`src/rtl/remote_comm.sv`:
```
// Robot link: sends a 16-bit command as two 8N1 UART bytes (high byte first)
// and receives 8N1 response bytes; both directions run independently.
module remote_comm #(
    parameter int BAUD_DIV = 2604
) (
    input  logic        clk,
    input  logic        rst_n,
    input  logic        RX,
    output logic        TX,
    input  logic [15:0] cmd,
    input  logic        snd_cmd,
    output logic        cmd_snt,
    output logic        resp_rdy,
    output logic [7:0]  resp
);

    localparam int CW = $clog2(BAUD_DIV);
    localparam logic [CW-1:0] BAUD_LAST = CW'(BAUD_DIV - 1);
    localparam logic [CW-1:0] HALF_LAST = CW'(BAUD_DIV / 2 - 1);

    // ---------------------------------------------------------------- sender
    typedef enum logic [1:0] {IDLE, SEND_HI, SEND_LO} tx_state_e;

    tx_state_e       tx_state_q, tx_state_d;
    logic [7:0]      cmd_lo_q,   cmd_lo_d;
    logic [8:0]      tx_sh_q,    tx_sh_d;
    logic            tx_q,       tx_d;
    logic [CW-1:0]   tx_baud_q,  tx_baud_d;
    logic [3:0]      tx_bit_q,   tx_bit_d;
    logic            cmd_snt_q,  cmd_snt_d;

    always_ff @(posedge clk) begin
        if (!rst_n) begin
            tx_state_q <= IDLE;
            cmd_lo_q   <= '0;
            tx_sh_q    <= '1;
            tx_q       <= 1'b1;
            tx_baud_q  <= '0;
            tx_bit_q   <= '0;
            cmd_snt_q  <= 1'b0;
        end else begin
            tx_state_q <= tx_state_d;
            cmd_lo_q   <= cmd_lo_d;
            tx_sh_q    <= tx_sh_d;
            tx_q       <= tx_d;
            tx_baud_q  <= tx_baud_d;
            tx_bit_q   <= tx_bit_d;
            cmd_snt_q  <= cmd_snt_d;
        end
    end

    // tx_q carries the current bit; tx_sh_q holds the remaining data+stop bits
    always_comb begin
        tx_state_d = tx_state_q;
        cmd_lo_d   = cmd_lo_q;
        tx_sh_d    = tx_sh_q;
        tx_d       = tx_q;
        tx_baud_d  = tx_baud_q;
        tx_bit_d   = tx_bit_q;
        cmd_snt_d  = cmd_snt_q;
        case (tx_state_q)
            IDLE: begin
                tx_d = 1'b1;
                if (snd_cmd) begin
                    cmd_lo_d   = cmd[7:0];
                    cmd_snt_d  = 1'b0;
                    tx_d       = 1'b0;
                    tx_sh_d    = {1'b1, cmd[15:8]};
                    tx_baud_d  = '0;
                    tx_bit_d   = '0;
                    tx_state_d = SEND_HI;
                end
            end
            SEND_HI, SEND_LO: begin
                if (tx_baud_q == BAUD_LAST) begin
                    tx_baud_d = '0;
                    if (tx_bit_q == 4'd9) begin
                        tx_bit_d = '0;
                        if (tx_state_q == SEND_HI) begin
                            // low byte's start bit follows the stop bit with no gap
                            tx_d       = 1'b0;
                            tx_sh_d    = {1'b1, cmd_lo_q};
                            tx_state_d = SEND_LO;
                        end else begin
                            tx_d       = 1'b1;
                            cmd_snt_d  = 1'b1;
                            tx_state_d = IDLE;
                        end
                    end else begin
                        tx_d     = tx_sh_q[0];
                        tx_sh_d  = {1'b1, tx_sh_q[8:1]};
                        tx_bit_d = tx_bit_q + 4'd1;
                    end
                end else begin
                    tx_baud_d = tx_baud_q + 1'b1;
                end
            end
            default: begin
                tx_d       = 1'b1;
                tx_state_d = IDLE;
            end
        endcase
    end

    assign TX      = tx_q;
    assign cmd_snt = cmd_snt_q;

    // -------------------------------------------------------------- receiver
    typedef enum logic [1:0] {RX_IDLE, RX_START, RX_DATA, RX_STOP} rx_state_e;

    logic            rx_s1_q, rx_s2_q, rx_prev_q;
    rx_state_e       rx_state_q, rx_state_d;
    logic [CW-1:0]   rx_baud_q,  rx_baud_d;
    logic [2:0]      rx_bit_q,   rx_bit_d;
    logic [7:0]      rx_sh_q,    rx_sh_d;
    logic [7:0]      resp_q,     resp_d;
    logic            resp_rdy_q, resp_rdy_d;

    always_ff @(posedge clk) begin
        if (!rst_n) begin
            rx_s1_q    <= 1'b1;
            rx_s2_q    <= 1'b1;
            rx_prev_q  <= 1'b1;
            rx_state_q <= RX_IDLE;
            rx_baud_q  <= '0;
            rx_bit_q   <= '0;
            rx_sh_q    <= '0;
            resp_q     <= '0;
            resp_rdy_q <= 1'b0;
        end else begin
            rx_s1_q    <= RX;
            rx_s2_q    <= rx_s1_q;
            rx_prev_q  <= rx_s2_q;
            rx_state_q <= rx_state_d;
            rx_baud_q  <= rx_baud_d;
            rx_bit_q   <= rx_bit_d;
            rx_sh_q    <= rx_sh_d;
            resp_q     <= resp_d;
            resp_rdy_q <= resp_rdy_d;
        end
    end

    always_comb begin
        rx_state_d = rx_state_q;
        rx_baud_d  = rx_baud_q;
        rx_bit_d   = rx_bit_q;
        rx_sh_d    = rx_sh_q;
        resp_d     = resp_q;
        resp_rdy_d = resp_rdy_q;
        case (rx_state_q)
            RX_IDLE: begin
                if (rx_prev_q && !rx_s2_q) begin
                    resp_rdy_d = 1'b0;
                    rx_baud_d  = '0;
                    rx_state_d = RX_START;
                end
            end
            RX_START: begin
                // a start bit gone high by mid-bit was a glitch
                if (rx_baud_q == HALF_LAST) begin
                    rx_baud_d  = '0;
                    rx_bit_d   = '0;
                    rx_state_d = rx_s2_q ? RX_IDLE : RX_DATA;
                end else begin
                    rx_baud_d = rx_baud_q + 1'b1;
                end
            end
            RX_DATA: begin
                if (rx_baud_q == BAUD_LAST) begin
                    rx_baud_d = '0;
                    rx_sh_d   = {rx_s2_q, rx_sh_q[7:1]};
                    rx_bit_d  = rx_bit_q + 3'd1;
                    if (rx_bit_q == 3'd7) rx_state_d = RX_STOP;
                end else begin
                    rx_baud_d = rx_baud_q + 1'b1;
                end
            end
            RX_STOP: begin
                // stop level is not checked; the byte is delivered either way
                if (rx_baud_q == BAUD_LAST) begin
                    rx_baud_d  = '0;
                    resp_d     = rx_sh_q;
                    resp_rdy_d = 1'b1;
                    rx_state_d = RX_IDLE;
                end else begin
                    rx_baud_d = rx_baud_q + 1'b1;
                end
            end
            default: rx_state_d = RX_IDLE;
        endcase
    end

    assign resp     = resp_q;
    assign resp_rdy = resp_rdy_q;

endmodule

```
`config.mk`:
```
export PLATFORM = asap7
export DESIGN_NAME = remote_comm
export DESIGN_NICKNAME = d
export VERILOG_FILES = /design/src/rtl/remote_comm.sv
export SDC_FILE = /design/constraint.sdc
export NUM_CORES = 1
export LEC_CHECK = 0
export BUFFER_PORTS_ARGS = -buffer_cell BUFx2_ASAP7_75t_R
export CAP_MARGIN = 20
export CORE_AREA = 1 1 16 16.2
export CORNER = TC
export CTS_CLUSTER_SIZE = 24
export DETAILED_ROUTE_END_ITERATION = 10
export DIE_AREA = 0 0 17 17.2
export GPL_ROUTABILITY_DRIVEN = 0
export SETUP_SLACK_MARGIN = 10.0
export SYNTH_ARGS = -nofsm -noshare
export SYNTH_HDL_FRONTEND = slang
export SYNTH_SLANG_ARGS = --single-unit
```
`constraint.sdc`:
```
# times in ps, capacitances in fF
create_clock -name clk -period 255 [get_ports clk]
set_input_delay 12.75 -clock clk [delete_from_list [all_inputs] [get_ports clk]]
set_output_delay 12.75 -clock clk [all_outputs]
set_load 3 [all_outputs]
```
# == Word level (Yosys, flattened, before mapping) ==
# Cells that the tools add are included.
# totals
register_bits,74
latch_bits,0
ramBits,0
romBits,0
in_bits,20
output_inout_bits,11
word_cells,104
memories,0
# classes
addsub,4
multipliers,0
div,0
magnitude_cmp,0
n_eq_ne,20
n_shift,0
n_mux,44
n_bitwise,0
n_reduce_logical,20
# ops
cell,count
2-to-1 mux 12 bit,5
2-to-1 mux 9 bit,4
one-hot mux 12 bit (3 select lines),1
"adder 12 x 1 -> 12 bit, second input constant",2
"equality test 12 bit, second input constant",2
one-hot mux 12 bit (2 select lines),1
2-to-1 mux 2 bit,10
"!= test 2 bit, second input constant",9
one-hot mux 9 bit (2 select lines),1
"equality test 12 x 11 -> 1 bit, second input constant",1
2-to-1 mux 4 bit,3
AND reduction 3 bit,4
2-to-1 mux 1 bit,10
AND reduction 5 bit,2
one-hot mux 2 bit (4 select lines),1
one-hot mux 4 bit (2 select lines),1
AND reduction 2 bit,4
"equality test 2 bit, second input constant",3
2-to-1 mux 3 bit,2
one-hot mux 1 bit (2 select lines),3
one-hot mux 3 bit (2 select lines),1
nonzero test 2 bit,3
"adder 4 x 1 -> 4 bit, second input constant",1
"equality test 2 x 1 -> 1 bit, second input constant",2
other kinds (10),12

# == Depth between registers and ports, before layout ==
# Gate-level depths: netlist of the first run.
# logic_depth
ltp_word,5
mapped_depth,7
mapped_depth_nobuf,5

# == Worst setup path after synthesis of the first run ==
# No wires, ideal clock.
# synth_timing
path_type,flip-flop to flip-flop
startpoint,register rx_baud_q[4]
endpoint,"register resp_q[5], in the netlist resp[5]"
setup_time_ps,20.1
arrival_ps,267.9
path_slack_ps,-33.0
stages_incl_launch_ff,8
path_buffers,2
synth_period_minus_slack_ps,288.0
cell_sequence,DFFHQNx1 INVx1 OR4x1 OR5x1 BUFx3 BUFx3 NAND2x1 OA211x2
# synth_via
elab_chain_len,2
# synth_lines
element,line_no,text
from (decl),113,"logic [CW-1:0] rx_baud_q, rx_baud_d;"
from (signal assigned),135,rx_baud_q <= rx_baud_d;
equality test 12 bit,180,if (rx_baud_q == BAUD_LAST) begin
AND reduction 2 bit (no source line),n/a,
to (signal assigned),138,resp_q <= resp_d;
to (decl),116,"logic [7:0] resp_q, resp_d;"
# No other way between the ends.
# A chain may end at the register's enable or synchronous reset.

# == Final worst setup path of the first run ==
# layout_timing
startpoint,register tx_state_q[1]
endpoint,register tx_sh_q[6]
# layout_via
elab_chain_len,4
# layout_lines
element,line_no,text
from (decl),24,"tx_state_e tx_state_q, tx_state_d;"
from (signal assigned),42,tx_state_q <= tx_state_d;
equality test 2 x 1 -> 1 bit / equality test 2 bit (equally long branches),"61, 79",
OR reduction 2 bit,61,case (tx_state_q)
!= test 3 bit (no source line) (tied with other cells),n/a,
AND reduction 4 bit (no source line),n/a,
to (signal assigned),44,tx_sh_q <= tx_sh_d;
to (decl),26,"logic [8:0] tx_sh_q, tx_sh_d;"
# Parallel ways exist; a longest one is shown, timed or not.

==> flow_summary.json, run 1 <==
{
  "areaGrowthSynthToFinish_pct": 28.04,
  "antenna_cells": 0,
  "skew_ps": 3.638,
  "finalNonFillerCells": 673,
  "netlist_area_um2": 54.97,
  "slew_violations": 0,
  "cts_sinks": 73,
  "row_count": 56,
  "crit_slowest_cell": "DFFHQNx1",
  "first_pass_iters": 4,
  "avgRoutedWirePerCell_um": 1.692,
  "fin_crit_sh": 0.9948,
  "worstMarginPinSlew_ps": 93.70,
  "power.density_mw_per_mm2": 11070,
  "clk_pin_slew_ps": 22,
  "hold_class": "input pin to flip-flop",
  "postSynthCellCount": 436,
  "grt_pass1_vias": 4206,
  "cp_data_required_time_ps": 313,
  "cts_buffer_depth": 2,
  "path_max_fanout": 10,
  "grt_max_degree": 36,
  "worstPathCellList": "XNOR2x1 -> OR4x1 -> OAI21x1 -> BUFx6f -> AND5x1 -> AOI21x1",
  "grt_pass1_wl_um": 1899,
  "slew_headroom": 0.7072,
  "wl_m2_um": 446,
  "dieArea_um2": 292.4,
  "final_layout_size_suffix_gt1_frac": 0.4314,
  "critPathTopFamily": "simple AND/OR/NAND/NOR gates",
  "yosysWarnings": 1,
  "crit_path_start_kind": "flip-flop",
  "portBuffers": 30,
  "post-route-util": 0.3112,
  "m4_length_um": 71,
  "globalRoute.totalOverflow": 0,
  "track_usage": 0.04963,
  "max_freq_mhz": 3942,
  "ys_seq_elements": 73,
  "max_stage_delay_ps": 64,
  "synthTopCellsByArea": "DFFHQNx1 39%, NAND2x1 8.1%, OA211x2 6.8%, AO21x1 5.3%, AND3x1 3.8%",
  "dp_cells": 618,
  "cts_tree": "built",
  "final_nets": 576,
  "core_um2": 226.2,
  "setup-violations-final": 0,
  "ant_nets": 0,
  "rsz0062_at_grt": "true",
  "synth_top_area_cell": "DFFHQNx1",
  "start_util": 0.2430,
  "initialDrtViolationCount": 82,
  "p_total_mw": 0.7792,
  "cp.arrival_ps": 312,
  "route.m3.wl_um": 586,
  "cts_root_buf": "BUFx4",
  "synth_cell_types": 31,
  "via_per_inst": 6.379,
  "via_count": 4293,
  "hold_violations": 0,
  "avgSynthCellArea_um2": 0.1261,
  "hpwl_um": 801.8,
  "path_buf_inv": 1,
  "wl_um": 1139,
  "worstSetupEndpointType": "flip-flop",
  "cts_max_level": 3,
  "ys_seq_area_frac": 0.3873,
  "synth_top_area_frac": 0.3873,
  "tns_ps": 0,
  "criticalPathCategory": "flip-flop to flip-flop",
  "p_leak_nw": 71.20,
  "cap_viol_max_count": 0,
  "cts_buffers": 9,
  "route.detailed.drc": 0,
  "outcome": "complete, no violations",
  "die_w_um": 17,
  "r2r_setup_slack_ps": 1,
  "io_pins": 31,
  "fp.dieH_um": 17.20,
  "syn_nets": 456,
  "irDropWorstVdd_v": 0.003012,
  "top_layer_used": "M5",
  "clock_latency_ps": 64,
  "finalCriticalPeriod_ps": 253.7
}
## flip-flops by register name, indices dropped and copies added, names as in the netlist, 2 cells and up
name / flops
rx_state_q: 2
tx_sh_q: 8
rx_baud_q: 12
rx_sh_q: 8
tx_baud_q: 12
tx_state_q: 2
rx_bit_q: 3
tx_bit_q: 4
cmd_lo_q: 8
resp: 8
## worst register-to-register path: cells and delay by family, from the launching register on
kind,cells,stage delay [ps]
AND/OR/NAND/NOR,2,91
AO/OA/AOI/OAI,2,32
flip-flops,1,64
buffers and inverters,1,27
XOR/XNOR,1,34
## placed cells by master, fill, tap and decap left out, types with 4 or more instances in the layout
master    netlist  layout
AND2x2         13       8
AND2x4          0       5
AND3x1         24      24
AND4x1          8       8
AO21x1         33      33
AO32x1          4       4
AOI21x1        16      16
BUFx2          16      53
BUFx3           8      74
BUFx4           0       9
BUFx6f          1       8
DFFHQNx1       73      73
INVx1          47      46
NAND2x1        51      45
NAND2x2         1       7
NOR2x1          8       6
OA211x2        32      32
OA21x2         18      19
OAI21x1        15      15
OR2x2          10      10
OR3x1          18      18
OR4x1          16      16
OR5x1           7       7
XOR2x2          4       4
## cell type report
cell class	instances	area, µm²
sequential	73	21.29
clock buffer	16	1.910
inverter	47	2.085
timing repair buffer	133	11.36
tap	112	3.266
multi-input combinational	292	30.47
fill	1063	155.8
## kinds of logic (layout without fill, tap and decap cells)
logic type,after synthesis,count (layout),share of synthesized area
AOI/OAI and AO/OA,125,126,0.2515
and+or+nand+nor,159,159,0.2666
xor gates and xnor gates,7,7,0.02069
DFF,73,73,0.3873
buffers and inverters,72,196,0.07401
## path summary, 6_finish.rpt
path                      start          to  depth (start not counted)
setup / recovery  tx_state_q[1]  tx_sh_q[6]                          6
hold reg to reg         rx_s1_q     rx_s2_q                          1
setup reg to reg  tx_state_q[1]  tx_sh_q[6]                          6
hold / removal          snd_cmd     cmd_snt                          4
## per-layer routing
| metal | vias up | GRT usage |
|---|---|---|
| M6 | 0 | 0 |
| M2 | 2332 | 0.1055 |
| M7 | - | 0 |
| M5 | 0 | 0.01553 |
| M1 | 1771 | - |
| M3 | 158 | 0.1019 |
| M4 | 32 | 0.01890 |
## where the power goes
part	switching, mW	internal [mW]
Clock	0.115	0.134
Sequential	0.00873	0.356
Combinational	0.0779	0.0877
## cells in the mapped netlist
| cell type | count |
|---|---|
| DFFHQNx1 | 73 |
| NAND2x1 | 51 |
| INVx1 | 47 |
| AO21x1 | 33 |
| OA211x2 | 32 |
| AND3x1 | 24 |
| OA21x2 | 18 |
| OR3x1 | 18 |
| AOI21x1 | 16 |
| BUFx2 | 16 |
| OR4x1 | 16 |
| OAI21x1 | 15 |
| AND2x2 | 13 |
| OR2x2 | 10 |
| AND4x1 | 8 |
| BUFx3 | 8 |
| NOR2x1 | 8 |
| OR5x1 | 7 |
| AO32x1 | 4 |
| XOR2x2 | 4 |
| AND5x1 | 2 |
| AO221x1 | 2 |
| OA31x2 | 2 |
| XNOR2x2 | 2 |
| AO211x2 | 1 |
| AOI211x1 | 1 |
| AOI22x1 | 1 |
| BUFx6f | 1 |
| NAND2x2 | 1 |
| NAND3x1 | 1 |
| XNOR2x1 | 1 |
## stage by stage
step	cell area, µm²	setup slack [ps]	hold slack [ps]
CTS	69.43	-1.913	5.105
global route	70.38	-7.643	3.939
floorplan	55.62	-22.57	22.87
finish	70.38	1.329	6.902
detailed placement	64.52	-4.968	46.27
global placement	64.52	-1.962	46.09
## timing repair
item | CTS | global route
endpoints found under the setup margin | 46 | 53
gates cloned | 2 | 1
pin swaps | 29 | 22
hold buffers | 20 | 0
setup buffers | 9 | 7
gates resized for setup | 10 | 6
endpoints found under the hold margin | 11 | 0
No activity file was read; power rests on OpenSTA's default activity.
==> run 2, diff against run 1 <==
==> constraint.sdc (replaced) <==
# times in ps, capacitances in fF
create_clock -name clk -period 300 [get_ports clk]
set_input_delay 15 -clock clk [delete_from_list [all_inputs] [get_ports clk]]
set_output_delay 15 -clock clk [all_outputs]
set_load 3 [all_outputs]
==> flow_summary.json, run 2 (synthesized netlist as in run 1, its figures left out) <==
{
  "outcome": "complete, no violations",
  "areaGrowthSynthToFinish_pct": 17.37,
  "avgRoutedWirePerCell_um": 1.700,
  "crit_top_cell": "BUFx3",
  "mostFrequentLayoutCells": "72 x DFFHQNx1, 51 x NAND2x1, 51 x BUFx2",
  "via_per_inst": 6.447,
  "cp-startpoint": "tx_state_q[1]",
  "globalRoute.totalOverflow": 0,
  "final_common_cell": "DFFHQNx1",
  "cts_buffers": 9,
  "grt_pass1_vias": 3852,
  "cts_buffer_depth": 2,
  "grt_pass1_wl_um": 1718,
  "portBuffers": 30,
  "path_max_fanout": 10,
  "track_usage": 0.04485,
  "fp.dieH_um": 17.20,
  "setup-violations-final": 0,
  "m4_length_um": 68,
  "hpwl_um": 759.4,
  "max_freq_mhz": 3522,
  "power.density_mw_per_mm2": 9959,
  "final_nets": 521,
  "route.m3.wl_um": 545,
  "top_regs": "rx_baud_q x12, tx_baud_q x12",
  "start_util": 0.2430,
  "hold_class": "input pin to flip-flop",
  "slew_headroom": 0.7316,
  "p_leak_nw": 59.74,
  "hold_violations": 0,
  "cts_sinks": 73,
  "worst_slack_ps": 16.06,
  "antenna_cells": 0,
  "r2r-start": "tx_state_q[1]",
  "first_pass_iters": 4,
  "initialDrtViolationCount": 78,
  "cp.arrival_ps": 342,
  "cp_data_required_time_ps": 358,
  "fin_crit_sh": 0.9465,
  "hp-start": "rst_n",
  "grt_max_degree": 26,
  "slew_violations": 0,
  "die_w_um": 17,
  "via_count": 3978,
  "cts_max_level": 3,
  "pre_cts_slack_ps": 14.26,
  "skew_ps": 3.778,
  "clk_pin_slew_ps": 23,
  "wl_um": 1049,
  "route.detailed.drc": 0,
  "tns_ps": 0,
  "clock_latency_ps": 64,
  "worstMarginPinSlew_ps": 85.89,
  "worstPathCellList": "BUFx3 -> XNOR2x1 -> OR4x1 -> OAI21x1 -> BUFx3 -> AND5x1 -> AOI21x1",
  "worstSetupEndpointType": "flip-flop",
  "crit_path_start_kind": "flip-flop",
  "r2r_setup_slack_ps": 16,
  "rsz0062_at_grt": "false",
  "critPathTopFamily": "simple AND/OR/NAND/NOR gates",
  "max_stage_delay_ps": 69,
  "final_layout_size_suffix_gt1_frac": 0.3525,
  "finalCriticalPeriod_ps": 283.9,
  "row_count": 56,
  "crit_slowest_cell": "DFFHQNx1",
  "wl_m2_um": 398,
  "ant_nets": 0,
  "cts_tree": "built",
  "cts_root_buf": "BUFx4",
  "irDropWorstVdd_v": 0.003169,
  "cap_viol_max_count": 0,
  "dieArea_um2": 292.4,
  "criticalPathCategory": "flip-flop to flip-flop",
  "io_pins": 31,
  "path_buf_inv": 2,
  "core_um2": 226.2
}
run 2: cell types whose count changed in the layout (fill, tap and decap cells not counted), sizes merged:
cell	before	now
BUF	149	94
OA21	19	18
run 2: final timing paths:
kind	end	cells after the start
max reg2reg	tx_sh_q[6]	7
min	rx_s2_q	3
max	tx_sh_q[6]	7
min reg2reg	rx_s2_q	1
run 2: repair_timing:
item,CTS,global route
hold buffers,20,0
resized for setup,0,1
endpoints found under the hold margin,14,0
setup endpoints to repair,0,2
setup buffers,0,4
run 2: tightest hold or removal path, delay by kind of cell:
family	cells	cell delay, ps
buffers and inverters	2	49
AND/OR/NAND/NOR	1	13
run 2: power by group:
part           switching (mW)  internal, mW  leakage (nW)
Combinational          0.0583        0.0532          41.1
Sequential            0.00757         0.302          16.1
Clock                  0.0990         0.122          2.58
Total                   0.165         0.478          59.7
run 2: metal layers:
layer	GRT usage	vias to the layer above	share of wire
M7	0	-	0
M5	0.01608	0	0.033
M1	-	1658	-
M6	0	0	0
M3	0.09143	142	0.52
M2	0.09267	2142	0.38
M4	0.01877	36	0.065
run 2: per-stage QoR:
stage	power (mW)	instances	hold WS, ps	utilization	cell area, µm²
floorplan	0.4109	436	25.12	-	54.97
global placement	0.4274	578	44.12	0.2684	60.71
detailed placement	0.4285	578	43.79	0.2684	60.71
CTS	0.6454	613	0.1144	0.2837	64.15
global route	0.6619	617	0.09712	0.2853	64.52
finish	0.6425	617	3.447	0.2853	64.52
run 2: final cells by class:
cell class,count,area [µm²]
clock buffer,15,1.983
fill,982,161.6
inverter,47,2.056
multi-input combinational,291,29.61
sequential,73,21.30
tap,112,3.266
timing repair buffer,79,6.299
==> run 3, diff against run 2 <==
==> constraint.sdc (replaced) <==
# times in ps, capacitances in fF
create_clock -name clk -period 300 [get_ports clk]
set_input_delay 30 -clock clk [delete_from_list [all_inputs] [get_ports clk]]
set_output_delay 30 -clock clk [all_outputs]
set_load 3 [all_outputs]
==> flow_summary.json, run 3 (synthesized netlist as in run 1, its figures left out) <==
{
  "p_comb_frac": 0.171,
  "seq_area_um2": 21.30,
  "clock_latency_ps": 64,
  "cp.arrival_ps": 343,
  "cts_root_buf": "BUFx4",
  "via_per_inst": 6.491,
  "io_pins": 31,
  "criticalPathCategory": "flip-flop to flip-flop",
  "start_util": 0.2430,
  "die_w_um": 17,
  "ant_nets": 0,
  "grt_pass1_vias": 3788,
  "grt_max_degree": 26,
  "cts_max_level": 3,
  "route.detailed.drc": 0,
  "dp_cells": 578,
  "multi_input_area_um2": 29.61,
  "worst_slack_ps": 15.94,
  "setup-violations-final": 0,
  "cp_data_required_time_ps": 358,
  "top_regs": "rx_baud_q x12, tx_baud_q x12",
  "path_max_fanout": 10,
  "antenna_cells": 0,
  "finalNonFillerCells": 607,
  "post-route-util": 0.2820,
  "swShare": 0.2560,
  "skew_ps": 3.889,
  "core_um2": 226.2,
  "postPlaceCellArea_um2": 60.71,
  "hold-worst-slack_ps": 5.505,
  "wl_um": 1039,
  "fin_crit_sh": 0.9469,
  "cts_buffers": 9,
  "initialDrtViolationCount": 101,
  "globalRoute.totalOverflow": 0,
  "final_common_cell": "DFFHQNx1",
  "first_pass_iters": 4,
  "worstMarginPinSlew_ps": 85.90,
  "clk_pin_slew_ps": 23,
  "pre_cts_slack_ps": 14.26,
  "mostFrequentLayoutCells": "72 x DFFHQNx1, 51 x NAND2x1, 47 x INVx1",
  "power.density_mw_per_mm2": 10030,
  "via_count": 3940,
  "final_layout_size_suffix_gt1_frac": 0.3394,
  "fillCellCount": 985,
  "p_seq_frac": 0.484,
  "fp.dieH_um": 17.20,
  "grt_pass1_wl_um": 1699,
  "track_usage": 0.04443,
  "cts_sinks": 73,
  "p_total_mw": 0.6399,
  "dieArea_um2": 292.4,
  "cts_buffer_depth": 2,
  "intPower_mw": 0.4760,
  "slew_violations": 0,
  "hold_violations": 0,
  "tns_ps": 0,
  "outcome": "complete, no violations",
  "cts_tree": "built",
  "portBuffers": 30,
  "slew_headroom": 0.7316,
  "areaGrowthSynthToFinish_pct": 16.05,
  "row_count": 56,
  "finalCriticalPeriod_ps": 284.1,
  "irDropWorstVdd_v": 0.003165,
  "final_nets": 511,
  "worstSetupEndpointType": "flip-flop",
  "p_leak_nw": 59.06,
  "cap_viol_max_count": 0,
  "switchingPower_mw": 0.1638,
  "rsz0062_at_grt": "false",
  "max_freq_mhz": 3520,
  "hpwl_um": 759.4,
  "p_clk_frac": 0.345,
  "avgRoutedWirePerCell_um": 1.712,
  "crit_path_start_kind": "flip-flop",
  "hold_class": "input pin to flip-flop",
  "fin_area_um2": 63.79
}
run 3: path summary, 6_finish.rpt:
path         slack [ps]    endpoint     startpoint  depth (start not counted)
max                  16  tx_sh_q[6]  tx_state_q[1]                          7
min                   6     rx_s1_q             RX                          3
max reg2reg          16  tx_sh_q[6]  tx_state_q[1]                          7
min reg2reg          47     rx_s2_q        rx_s1_q                          1
run 3: repair_timing:
action                     CTS  global route
setup buffers                0             4
hold buffers                10             0
gates resized for setup      0             1
hold endpoints to repair    11             0
setup endpoints to repair    0             2
run 3: power by group through the flow:
stage	sequential, mW	clock [mW]	combinational (mW)
finish	0.310	0.221	0.109
global placement	0.322	0	0.105
detailed placement	0.322	0	0.106
floorplan	0.323	0	0.0879
CTS	0.310	0.224	0.109
global route	0.311	0.234	0.115
run 3: final cells by class:
class                   count  area share
multi-input cells         291      0.4642
repair buffers             69     0.08731
clock buffers              15     0.03109
inverters                  47     0.03223
well taps                 112     0.05120
flip-flops and latches     73      0.3339
run 3: per-layer routing:
layer	wire [µm]	GRT usage	vias to the layer above
M2	395	0.09242	2129
M4	70	0.01849	33
M3	539	0.09001	140
M5	34	0.01608	0
M7	0	0	-
M6	0	0	0
M1	-	-	1638
run 3: critical path, cell delays in order (launching register included):
cell,delay [ps]
DFFHQNx1,69
BUFx3,29
XNOR2x1,26
OR4x1,48
OAI21x1,17
BUFx3,32
AND5x1,45
AOI21x1,11
